### config.mk
export PLATFORM = asap7
export DESIGN_NAME = serial_io_ctrl
export DESIGN_NICKNAME = d
export VERILOG_FILES = /design/src/rtl/serial_io_ctrl_pkg.sv /design/src/rtl/serial_io_ctrl_byte_fifo.sv /design/src/rtl/serial_io_ctrl.sv
export SDC_FILE = /design/constraint.sdc
export NUM_CORES = 1
export LEC_CHECK = 0
export ABC_CLOCK_PERIOD_IN_PS = 370
export BUFFER_PORTS_ARGS = -buffer_cell BUFx2_ASAP7_75t_R
export CORE_AREA = 1.2 1.2 14.8 15
export CORNER = TC
export DETAILED_ROUTE_END_ITERATION = 7
export DIE_AREA = 0 0 16 16.2
export GPL_ROUTABILITY_DRIVEN = 0
export PLACE_DENSITY = 0.81
export SKIP_CTS_REPAIR_TIMING = 1
export SYNTH_ARGS = -nofsm -noshare
export SYNTH_HDL_FRONTEND = slang
export SYNTH_SLANG_ARGS = --single-unit
### constraint.sdc
# times in ps, capacitances in fF
create_clock -name clock -period 370 [get_ports clock]
set_input_delay 18.5 -clock clock [delete_from_list [all_inputs] [get_ports clock]]
set_output_delay 18.5 -clock clock [all_outputs]
set_load 3 [all_outputs]
### src/rtl/serial_io_ctrl_pkg.sv
// Shared definitions for the serial I/O controller: TX FSM states,
// error-flag bit positions and the count-width helper.
package serial_io_ctrl_pkg;

   localparam int DATA_W       = 8;
   localparam int ERR_RX_UNDER = 0;
   localparam int ERR_TX_OVER  = 1;

   typedef enum logic [1:0] {
      ST_IDLE = 2'd0,
      ST_SEND = 2'd1,
      ST_GAP  = 2'd2
   } tx_state_t;

   // Occupancy counters need one extra bit so that "full" (count == depth) is representable.
   function automatic int count_width(input int depth);
      return $clog2(depth) + 1;
   endfunction

endpackage

### src/rtl/serial_io_ctrl_byte_fifo.sv
// 8-bit synchronous FIFO with occupancy count and a head-of-queue output.
// Pushes into a full FIFO and pops from an empty one are silently ignored;
// the caller decides whether that is an error.
module serial_io_ctrl_byte_fifo
   import serial_io_ctrl_pkg::*;
#(
   parameter  int DEPTH = 8,
   localparam int CW    = count_width(DEPTH)
) (
   input  logic              clock,
   input  logic              reset,
   input  logic              push,
   input  logic [DATA_W-1:0] push_data,
   input  logic              pop,
   output logic [DATA_W-1:0] head,
   output logic              full,
   output logic              empty,
   output logic [CW-1:0]     count
);

   localparam int PW = CW - 1;

   logic [DATA_W-1:0] mem [DEPTH];
   logic [PW-1:0]     wr_ptr;
   logic [PW-1:0]     rd_ptr;
   logic [CW-1:0]     cnt;
   logic              do_push;
   logic              do_pop;

   // Status decodes registered state only, so no input reaches these outputs combinationally.
   assign full    = (cnt == CW'(DEPTH));
   assign empty   = (cnt == '0);
   assign count   = cnt;
   assign do_push = push & ~full;
   assign do_pop  = pop & ~empty;
   assign head    = empty ? '0 : mem[rd_ptr];

   // Pointers wrap naturally because DEPTH is a power of two.
   always_ff @(posedge clock or posedge reset) begin
      // NOTE: non-blocking assignments keep every register sampling pre-edge values, so block order never matters.
      if (reset) begin
         wr_ptr <= '0;
         rd_ptr <= '0;
         cnt    <= '0;
      end else begin
         if (do_push) wr_ptr <= wr_ptr + PW'(1);
         if (do_pop)  rd_ptr <= rd_ptr + PW'(1);
         case ({do_push, do_pop})
            2'b10:   cnt <= cnt + CW'(1);
            2'b01:   cnt <= cnt - CW'(1);
            default: cnt <= cnt;
         endcase
      end
   end

   // Storage write port.
   always_ff @(posedge clock) begin
      // NOTE: the data array is deliberately not reset; empty/count guard every read, so stale contents are never visible.
      if (do_push) mem[wr_ptr] <= push_data;
   end

endmodule

### src/rtl/serial_io_ctrl.sv
// Serial port sequencer: RX FIFO towards the CPU, TX FIFO from the CPU,
// and a paced valid/ready transmit FSM draining the TX FIFO to the link.
module serial_io_ctrl
   import serial_io_ctrl_pkg::*;
#(
   parameter  int DEPTH      = 8,
   parameter  int GAP_CYCLES = 0,
   localparam int CW         = count_width(DEPTH)
) (
   input  logic              clock,
   input  logic              reset,
   output logic [DATA_W-1:0] cpu_rdata,
   output logic              cpu_valid,
   input  logic              cpu_rden,
   output logic              cpu_ready,
   input  logic [DATA_W-1:0] cpu_wdata,
   input  logic              cpu_wren,
   input  logic [DATA_W-1:0] ext_rx_data,
   input  logic              ext_rx_valid,
   output logic              ext_rx_ready,
   output logic [DATA_W-1:0] ext_tx_data,
   output logic              ext_tx_valid,
   input  logic              ext_tx_ready,
   output logic [CW-1:0]     rx_count,
   output logic [CW-1:0]     tx_count,
   output logic [1:0]        err_flags,
   input  logic              err_clr,
   output logic              tx_busy
);

   localparam int              GW       = (GAP_CYCLES > 1) ? $clog2(GAP_CYCLES) : 1;
   localparam logic [GW-1:0]   GAP_LOAD = (GAP_CYCLES > 0) ? GW'(GAP_CYCLES - 1) : '0;

   logic              rx_full;
   logic              rx_empty;
   logic              tx_full;
   logic              tx_empty;
   logic [DATA_W-1:0] tx_head;
   logic              tx_pop;
   logic [1:0]        err_new;

   tx_state_t         state;
   tx_state_t         state_nx;
   logic [DATA_W-1:0] data_nx;
   logic              valid_nx;
   logic [GW-1:0]     gap_cnt;
   logic [GW-1:0]     gap_nx;

   serial_io_ctrl_byte_fifo #(.DEPTH(DEPTH)) u_rx_fifo (
      .clock     (clock),
      .reset     (reset),
      .push      (ext_rx_valid),
      .push_data (ext_rx_data),
      .pop       (cpu_rden),
      .head      (cpu_rdata),
      .full      (rx_full),
      .empty     (rx_empty),
      .count     (rx_count)
   );

   serial_io_ctrl_byte_fifo #(.DEPTH(DEPTH)) u_tx_fifo (
      .clock     (clock),
      .reset     (reset),
      .push      (cpu_wren),
      .push_data (cpu_wdata),
      .pop       (tx_pop),
      .head      (tx_head),
      .full      (tx_full),
      .empty     (tx_empty),
      .count     (tx_count)
   );

   assign cpu_valid    = ~rx_empty;
   assign ext_rx_ready = ~rx_full;
   assign cpu_ready    = ~tx_full;
   assign tx_busy      = (state != ST_IDLE);

   assign err_new[ERR_RX_UNDER] = cpu_rden & rx_empty;
   assign err_new[ERR_TX_OVER]  = cpu_wren & tx_full;

   // TX FSM next-state and output logic.
   always_comb begin
      // NOTE: every variable gets a default before the case, so no path leaves one unassigned and no latch is inferred.
      state_nx = state;
      data_nx  = ext_tx_data;
      valid_nx = ext_tx_valid;
      gap_nx   = gap_cnt;
      tx_pop   = 1'b0;
      unique case (state)
         ST_IDLE: begin
            if (!tx_empty) begin
               tx_pop   = 1'b1;
               data_nx  = tx_head;
               valid_nx = 1'b1;
               state_nx = ST_SEND;
            end
         end
         ST_SEND: begin
            if (ext_tx_ready) begin
               if (GAP_CYCLES > 0) begin
                  valid_nx = 1'b0;
                  gap_nx   = GAP_LOAD;
                  state_nx = ST_GAP;
               end else if (!tx_empty) begin
                  // Back-to-back: next byte replaces the accepted one, valid stays high.
                  tx_pop  = 1'b1;
                  data_nx = tx_head;
               end else begin
                  valid_nx = 1'b0;
                  state_nx = ST_IDLE;
               end
            end
         end
         ST_GAP: begin
            if (gap_cnt == '0) state_nx = ST_IDLE;
            else               gap_nx   = gap_cnt - GW'(1);
         end
         default: state_nx = ST_IDLE;
      endcase
   end

   // TX FSM state, registered link outputs and gap counter.
   always_ff @(posedge clock or posedge reset) begin
      if (reset) begin
         state        <= ST_IDLE;
         ext_tx_data  <= '0;
         ext_tx_valid <= 1'b0;
         gap_cnt      <= '0;
      end else begin
         state        <= state_nx;
         ext_tx_data  <= data_nx;
         ext_tx_valid <= valid_nx;
         gap_cnt      <= gap_nx;
      end
   end

   // Sticky error flags; a new error wins over a simultaneous clear.
   always_ff @(posedge clock or posedge reset) begin
      if (reset) err_flags <= '0;
      else       err_flags <= (err_clr ? 2'b00 : err_flags) | err_new;
   end

endmodule
Yosys cells after proc, flatten, opt, wreduce, memory -nomap -nowiden

Memory sizes are Yosys's and may differ from the RTL's.
Index checks and enable logic that the tools add are counted.

$add $sub $neg: 9
Reduce and logical (&&, ||, !) cells: 10
Multiplexer cells: 24
Bitwise logic cells: 11
Equal/unequal tests: 12

Operators by type and width:

| kind                  | count |
|---|---|
| $mux W8               | 3 |
| $pmux W4 S2           | 2 |
| $pmux W8 S2           | 1 |
| $add A3 B1 Y3 const B | 4 |
| $mux W1               | 10 |
| $mux W2               | 5 |
| $add A4 B1 Y4 const B | 2 |
| $eq A4 B4 Y1 const B  | 2 |
| $logic_not A4 Y1      | 2 |
| $ne A2 B2 Y1 const B  | 4 |
| $reduce_and A4 Y1     | 2 |
| $reduce_bool A2 Y1    | 4 |
| $sub A4 B1 Y4 const B | 2 |
| $and A1 B1 Y1         | 6 |
| $eq A2 B1 Y1 const B  | 3 |
| $eq A2 B2 Y1 const B  | 3 |
| $pmux W2 S3           | 1 |
| $not A1 Y1            | 4 |
| $pmux W1 S2           | 2 |
| $logic_not A2 Y1      | 1 |
| $or A2 B2 Y2          | 1 |
| $reduce_and A2 Y1     | 1 |
| $sub A1 B1 Y1 const B | 1 |

RAM bits: 128
Memories kept: 2
Bits of input ports: 23
Flip-flop bits (word level): 34
Word-level logic and storage cells: 79

Memory list:

| name          | words | width | rd ports | clocked after Yosys merged registers in | write ports | RTL line                       | text |
|---|---|---|---|---|---|---|---|
| u_rx_fifo.mem | 8     | 8     | 1        | 0                                       | 1           | serial_io_ctrl_byte_fifo.sv:23 | `logic [DATA_W-1:0] mem [DEPTH];` |
| u_tx_fifo.mem | 8     | 8     | 1        | 0                                       | 1           | serial_io_ctrl_byte_fifo.sv:23 |  |

Depth between registers and ports, before layout

Gate-level depths: netlist of the first run.

Depth in word-level cells: 7
Mapped depth: 9
Mapped depth without buffers: 7

Modules after synthesis

Synthesis of the first run repeated with hierarchy kept, for this count alone.

Cell total of the unflattened synthesis: 933
Area, all modules: 116.830 um^2

By module, submodules not included:

| module                                | sequential area each (um^2) | times used | cells each | area an instance (um^2) |
|---|---|---|---|---|
| serial_io_ctrl_byte_fifo at u_tx_fifo | 22.453                      | 1          | 441        | 54.792 |
| serial_io_ctrl_byte_fifo at u_rx_fifo | 22.453                      | 1          | 441        | 54.748 |
| serial_io_ctrl                        | 4.170                       | 1          | 51         | 7.290 |

Least setup slack after synthesis of the first run

No wires, ideal clock.

Path kind: reg-to-reg
Start point: register u_rx_fifo.cnt[0], in the netlist u_rx_fifo.count[0]
End point: register u_rx_fifo.cnt[2], in the netlist u_rx_fifo.count[2]
Period minus slack after synthesis: 304.3 ps
Slack: 65.7 ps
Arrival: 295.6 ps
Stages on the path, launching flop included: 8
Path through: DFFASRHQNx1 > AND3x2 > AO21x1 > NOR2x1 > FAx1 > AND4x1 > AO21x1 > XNOR2x2

Longest elaborated chain between the ends: 5
Elaborated cells between the ends (all ways): 12
Classes of those cells: add/sub (2); eq/ne (3); mux (1); bitwise (4); reduce/logical (2)

Ends and longest elaborated chain:

| element                                           | RTL line                                                       | text |
|---|---|---|
| from (decl)                                       | serial_io_ctrl_byte_fifo.sv:26                                 | `logic [CW-1:0] cnt;` |
| from (signal assigned)                            | serial_io_ctrl_byte_fifo.sv:49                                 | `2'b10: cnt <= cnt + CW'(1);` |
| from (signal assigned)                            | serial_io_ctrl_byte_fifo.sv:50                                 | `2'b01: cnt <= cnt - CW'(1);` |
| from (signal assigned)                            | serial_io_ctrl_byte_fifo.sv:51                                 | `default: cnt <= cnt;` |
| $eq A4 B4 Y1 or $logic_not A4 Y1 (tied branches)  | serial_io_ctrl_byte_fifo.sv:31, serial_io_ctrl_byte_fifo.sv:32 |  |
| $not A1 Y1 (on tied branches)                     | serial_io_ctrl_byte_fifo.sv:34, serial_io_ctrl_byte_fifo.sv:35 |  |
| $and A1 B1 Y1 (on tied branches)                  | serial_io_ctrl_byte_fifo.sv:34, serial_io_ctrl_byte_fifo.sv:35 |  |
| $eq A2 B1 Y1 or $eq A2 B2 Y1 (tied branches)      | serial_io_ctrl_byte_fifo.sv:48                                 | `case ({do_push, do_pop})` |
| $pmux W4 S2 or $reduce_bool A2 Y1 (tied branches) | --                                                             |  |

Several ways; a longest one is shown, not always the timed one.
A chain may end at the register's enable or synchronous reset.

Worst setup path in the final report of the first run

Start point: register u_rx_fifo.rd_ptr[0]
End point: output port cpu_rdata[4]

Longest elaborated chain between the ends: 2

Ends and longest elaborated chain:

| element                | RTL line                       | text |
|---|---|---|
| from (decl)            | serial_io_ctrl_byte_fifo.sv:25 | `logic [PW-1:0] rd_ptr;` |
| from (signal assigned) | serial_io_ctrl_byte_fifo.sv:47 | `if (do_pop) rd_ptr <= rd_ptr + PW'(1);` |
| $mem_v2 Z8 W8          | --                             |  |
| $mux W8                | serial_io_ctrl_byte_fifo.sv:36 | `assign head = empty ? '0 : mem[rd_ptr];` |
| to (decl)              | serial_io_ctrl.sv:12           | `output logic [DATA_W-1:0] cpu_rdata,` |

Every way passes these cells.

==> summary.md, run 1 <==
| Metric | Value |
|---|---|
| Run status | complete, but fails checks |
| Failing checks | hold timing |
| Fin Setup TNS | 0 ps |
| M3 wire length | 1011 um |
| Total grt overflow | 0 |
| Yosys cell types | 34 |
| Synth warnings | 1 |
| Top cells by area, synth | DFFHQNx1, DFFASRHQNx1, AO21x1, NOR2x1, NAND2x1 |
| Worst-Margin Slew | 262.2 ps |
| Antenna diodes | 0 |
| Reg-to-reg startpoint | u_rx_fifo.count[0]$_DFFE_PP0P_ |
| Main synth FF type | DFFHQNx1 |
| Iter 0 DRT Violations | 189 |
| Detailed-route wire length per cell | 1.856 um |
| # DRC | 0 |
| Antenna-violating nets left | 0 |
| Port Buffer Count | 53 |
| Top Metal Used | M5 |
| Peak supply drop | 6618 uV |
| Worst reg-to-reg path cell count | 7 |
| Worst Path Max Fanout | 67 |
| Die width | 16 um |
| Post-Syn Instances | 832 |
| Worst EP required | 352 ps |
| H-tree depth | 4 |
| Seq/Total Area, Yosys | 0.4420 |
| Syn_area_per_cell | 0.1335 sq um |
| Final period utilization | 0.9655 |
| First-pass GRT wire length | 3044 um |
| #FFs+latches synth | 159 |
| Post-synth top area cell | DFFHQNx1 |
| DP HPWL | 1260 um |
| Crit path launch type | register |
| Synth top cells by count | DFFHQNx1, AO21x1, NOR2x1 |
| Post-synth ARST share | 0.1950 |
| Max Freq | 2799 MHz |
| Vias in the first global route | 6,265 |
| Power per cell area | 24,680 mW/mm^2 |
| CTS Buf Count | 17 |
| Setup crit end kind | primary output |
| Crit path DAT | 339 ps |
| Io pins | 54 |
| Slowest-stage cell, CP | DFFASRHQNx1 |
| Starting Density | 0.6069 |
| Final Cell Area | 123.6 sq um |
| Largest net degree at the start of global routing | 68 |
| CTS tree | done |
| Placed Area | 113.2 sq um |
| Root Buffer Master | BUFx4 |
| Clock sink count | 159 |
| Total iterations of the first detailed-routing run | 3 |
| Num rows | 50 |
| Fin crit period | 357.2 ps |
| Fin. Hold Viols | 4 |
| Worst clock skew | 5.792 ps |
| Share of layout cells above drive strength 1 | 0.3111 |
| Core Util, Final | 0.6752 |
| Crit Path Category | reg -> out |
| Area share of the largest cell type after synthesis | 0.3361 |
| Crit path cell chain | BUFx8 -> NAND2x1 -> OA211x2 -> OR3x1 -> AND3x1 -> BUFx2 |
| CTS max path bufs | 2 |
| Final hold slack | -2.261 ps |
| CP delay by family, top | buffers and inverters |
| Core area | 183.0 sq um |
| GRT Overall Usage | 0.08967 |
| Worst Path Buf+Inv | 2 |
| Max-capacitance violation count | 0 |
| Via count | 7,314 |
| Setup violations, final | 0 |
| Critical R2R Capture | u_rx_fifo.count[2]$_DFFE_PP0P_ |
| Area grow syn2layout | 11.27% |
| Pleak | 96.25 nW |
| Clock transition at the registers of the reported paths | 16 ps |
| Die Area | 259.2 sq um |
| Length of routed M4 wiring | 158 um |
| Post-DR vias/cell | 6.913 |
| Clk Latency, worst-skew pair | 85 ps |
| CP max stage delay | 57 ps |
| Die Y | 16.20 um |
| Max-slew violations | 0 |
| Total wire length | 1964 um |
| Net count reported at finish | 970 |
| Slew headroom | 0.1805 |
| Hold Path Class | in -> async |
| Critical path origin | u_rx_fifo.rd_ptr[0]$_DFFE_PP0P_ |
| Post-synthesis instance area | 111.0 sq um |
| Setup slack, reg-to-reg | 49 ps |
| Count leader, synth | DFFHQNx1 |
| M2 wire length | 739 um |
per-layer routing:
layer / GRT usage / up-vias
M7: 0 / -
M1: - / 2934
M6: 0 / 0
M2: 0.1980 / 3977
M5: 0.02351 / 0
M3: 0.1891 / 348
M4: 0.02427 / 55
worst reg2reg max path, delay by kind of cell, from the launching register on:
kind / cells / stage delay, ps
fa+ha+maj: 1 / 33
flops: 1 / 76
compound gates: 2 / 61
xor+xnor: 1 / 23
simple gates: 3 / 112
layout by cell type, fill, tap and decap left out, types with 8 or more instances in the layout:
cell and count:
AND3x1 16, AND4x1 11, AO21x1 104, BUFx10 18
BUFx2 107, BUFx3 16, DFFASRHQNx1 31, DFFHQNx1 128
INVx1 94, NAND2x1 97, NOR2x1 102, OA211x2 65
OA21x2 44, OR3x1 24, OR5x1 8, TIEHIx1 31
XNOR2x2 15
worst max path at each step:
stage | cells after the start | end | slack [ps]
2_1_floorplan | 7 | u_rx_fifo.count[2]$_DFFE_PP0P_ | 66
3_3_place_gp | 7 | u_rx_fifo.count[2]$_DFFE_PP0P_ | 57
3_5_place_dp | 7 | u_rx_fifo.count[2]$_DFFE_PP0P_ | 52
4_1_cts | 6 | cpu_rdata[1] | 12
5_1_grt | 6 | cpu_rdata[7] | -0.6
6_report | 6 | cpu_rdata[4] | 13
cell type report:
class | count | area [sq um]
tie cells | 31 | 1.356
well taps | 100 | 2.916
fillers | 924 | 59.43
repair buffers | 125 | 9.521
multi-input cells | 516 | 50.07
flip-flops and latches | 159 | 49.08
clock inverters | 6 | 0.5978
clock buffers | 25 | 5.759
inverters | 96 | 4.257
sequential cells by signal (all words and copies together), names as in the netlist, 3 cells and up:
register / count
u_rx_fifo.mem: 64
u_tx_fifo.mem: 64
ext_tx_data: 8
u_rx_fifo.count: 4
u_tx_fifo.count: 4
u_rx_fifo.rd_ptr: 3
u_rx_fifo.wr_ptr: 3
u_tx_fifo.rd_ptr: 3
u_tx_fifo.wr_ptr: 3
stage by stage:
| step | worst slack (ps) | std cells | power [W] |
|---|---|---|---|
| 2_1_floorplan | 65.75 | 862 | 0.002379 |
| 3_3_place_gp | 57.41 | 973 | 0.002481 |
| 3_5_place_dp | 51.65 | 973 | 0.002495 |
| 4_1_cts | 11.96 | 1004 | 0.003030 |
| 5_1_grt | -0.6443 | 1058 | 0.003145 |
| 6_report | 12.77 | 1058 | 0.003050 |
report_power, final:
| group | switching (W) | leakage, nW | internal, W | total, W |
|---|---|---|---|---|
| Combinational | 0.000615 | 51.9 | 0.000701 | 0.00132 |
| Clock | 0.000204 | 9.52 | 0.000338 | 0.000542 |
| Sequential | 0.000218 | 34.9 | 0.000973 | 0.00119 |
logic make-up after synthesis:
| kind of cell | count (synthesis) | share of synthesized area |
|---|---|---|
| buf+inv | 156 | 0.1067 |
| flops | 159 | 0.4420 |
| fa+ha+maj | 1 | 0.001838 |
| compound gates | 226 | 0.2043 |
| xor+xnor | 16 | 0.02311 |
| simple gates | 273 | 0.2216 |
| other cells | 1 | 0.0003939 |
Power figures use the tool's default switching activity.
==> run 2: changes to the inputs <==
Settings changed: CORE_AREA 1.2 1.2 14.8 15 to 2 2 18.3 13.6, CTS_CLUSTER_SIZE set to 25, DIE_AREA 0 0 16 16.2 to 0 0 20.3 15.6.
==> summary.md, run 2 (synthesized netlist as in run 1, its figures left out) <==
| Metric | Value |
|---|---|
| Run status | complete, no violations |
| Io pins | 54 (unchanged) |
| Die Area | 316.7 sq um (+22%) |
| Hold Path Class | in -> async |
| Total wire length | 2067 um (+5.2%) |
| Crit path cell chain | BUFx10 -> OA211x2 -> OR3x1 -> AND3x1 -> BUFx2 |
| CTS tree | done |
| Multi-input gate area | 50.07 sq um (unchanged) |
| Num rows | 42 (-16%) |
| Clock transition at the registers of the reported paths | 17 ps (about the same) |
| Setup crit end kind | primary output |
| Fin. Hold Viols | 0 (-4) |
| First-pass GRT wire length | 3132 um (+2.9%) |
| M2 wire length | 852 um (+15%) |
| Max-capacitance violation count | 0 (unchanged) |
| Slew headroom | 0.4049 (+0.2244) |
| CP delay by family, top | buffers and inverters |
| # DRC | 0 (unchanged) |
| Antenna diodes | 0 (unchanged) |
| Port Buffer Count | 53 (unchanged) |
| Post-DR vias/cell | 7.070 (+2.3%) |
| Iter 0 DRT Violations | 265 (+40%) |
| GRT Overall Usage | 0.07554 (-0.01414) |
| Total grt overflow | 0 (unchanged) |
| CTS max path bufs | 2 (unchanged) |
| Clk Latency, worst-skew pair | 86 ps (about the same) |
| Slowest-stage cell, CP | DFFASRHQNx1 |
| Max-slew violations | 0 (unchanged) |
| M3 wire length | 893 um (-12%) |
| CTS Buf Count | 17 (unchanged) |
| Top Registers | u_rx_fifo.mem (64), u_tx_fifo.mem (64), ext_tx_data (8) |
| H-tree depth | 4 (unchanged) |
| Pleak | 96.18 nW (about the same) |
| Most common cell after layout, fill and taps aside | DFFHQNx1 |
| Worst-Margin Slew | 190.4 ps (-71.80 ps) |
| Clock sink count | 159 (unchanged) |
| Length of routed M4 wiring | 273 um (+73%) |
| Detailed-route wire length per cell | 1.969 um (+6.0%) |
| Most frequent cells in the layout | DFFHQNx1, BUFx2, AO21x1, NOR2x1, NAND2x1 |
| Via count | 7,424 (+1.5%) |
| Crit Path Category | reg -> out |
| Fin crit period | 363.3 ps (+6.055 ps) |
| Total iterations of the first detailed-routing run | 4 (+1) |
| Peak supply drop | 15,380 uV (+130%) |
| Area grow syn2layout | 11.20% (about the same) |
| Antenna-violating nets left | 0 (unchanged) |
| Worst Path Max Fanout | 67 (unchanged) |
| FILL cells | 909 (-1.6%) |
| Setup violations, final | 0 (unchanged) |
| Largest net degree at the start of global routing | 68 (unchanged) |
| Worst EP required | 352 ps (about the same) |
| Crit path DAT | 345 ps (+6 ps) |
| Starting Density | 0.6044 (-0.002408) |
| Crit path launch type | register |
| Net count reported at finish | 977 (+0.72%) |
| Fin Setup TNS | 0 ps (unchanged) |
| Die width | 20.30 um (+27%) |
| RSZ-0062 raised after global routing | false |
| Root Buffer Master | BUFx4 |
| Register area | 49.08 sq um (unchanged) |
| Vias in the first global route | 6,225 (-0.64%) |
| Core Util, Final | 0.6721 (-0.003076) |
| Die Y | 15.60 um (-3.7%) |
| Share of layout cells above drive strength 1 | 0.3168 (+0.005705) |
| Max Freq | 2753 MHz (-1.7%) |
| Worst clock skew | 6.752 ps (+0.9595 ps) |
| DP HPWL | 1372 um (+8.9%) |
| CP max stage delay | 62 ps (+5 ps) |
| Final period utilization | 0.9819 (+0.01636) |
| Core area | 183.7 sq um (+0.40%) |
| Power per cell area | 24,560 mW/mm^2 (-0.51%) |
| Worst Path Buf+Inv | 2 (unchanged) |
-- run 2: final cells by class --
| type | instances | area share |
|---|---|---|
| Inverter | 96 | 0.03448 |
| Tie cell | 31 | 0.01098 |
| Multi-Input combinational cell | 516 | 0.4055 |
| Timing Repair Buffer | 132 | 0.08147 |
| Sequential cell | 159 | 0.3974 |
| Tap cell | 84 | 0.01984 |
| Clock buffer | 22 | 0.04015 |
| Clock inverter | 10 | 0.01015 |
-- run 2: power by group --
| group | leakage [nW] | switching [W] | internal (W) |
|---|---|---|---|
| Sequential | 34.9 | 0.000216 | 0.000973 |
| Clock | 8.87 | 0.000215 | 0.000300 |
| Combinational | 52.4 | 0.000621 | 0.000708 |
-- run 2: layer usage --
layer / global-route usage / part of all wire / up-vias
M1: - / - / 2949
M2: 0.1914 / 0.41 / 3957
M3: 0.1300 / 0.43 / 463
M4: 0.02949 / 0.13 / 55
M5: 0.02157 / 0.023 / 0
M6: 0 / 0 / 0
M7: 0 / 0 / -
-- run 2: final timing paths --
check	start	endpoint	slack (ps)	cells after the start
worst min register to register	u_rx_fifo.mem[7][3]$_DFFE_PP_	u_rx_fifo.mem[7][3]$_DFFE_PP_	66	2
max in group asynchronous	reset	ext_tx_data[0]$_DFFE_PP0P_	334	5
worst min-delay path	reset	u_rx_fifo.count[2]$_DFFE_PP0P_	2	5
worst max register to register	u_tx_fifo.count[0]$_DFFE_PP0P_	u_tx_fifo.mem[3][7]$_DFFE_PP_	40	7
min in group clock	cpu_wdata[0]	u_tx_fifo.mem[5][0]$_DFFE_PP_	2	4
worst max-delay path	u_rx_fifo.rd_ptr[0]$_DFFE_PP0P_	cpu_rdata[6]	7	5
-- run 2: worst register-to-register path, stage delays in order (launching register included) --
cell         delay, ps
DFFASRHQNx1         93
NAND3x2             40
OA211x2             60
AND3x1              35
BUFx3               36
NOR2x1              19
AO21x1              23
BUFx2               18
-- run 2: through the flow --
step | std cells | cell area [sq um] | setup WS [ps] | hold slack [ps] | total power, W
CTS | 989 | 119.0 | 5.740 | -56.85 | 0.003006
global placement | 957 | 112.8 | 55.83 | 33.88 | 0.002481
finish | 1050 | 123.5 | 6.714 | 1.898 | 0.003032
global route | 1050 | 123.5 | 1.563 | -0.3086 | 0.003129
detailed placement | 957 | 112.8 | 52.78 | 33.89 | 0.002498
floorplan | 862 | 112.4 | 65.75 | 13.23 | 0.002379
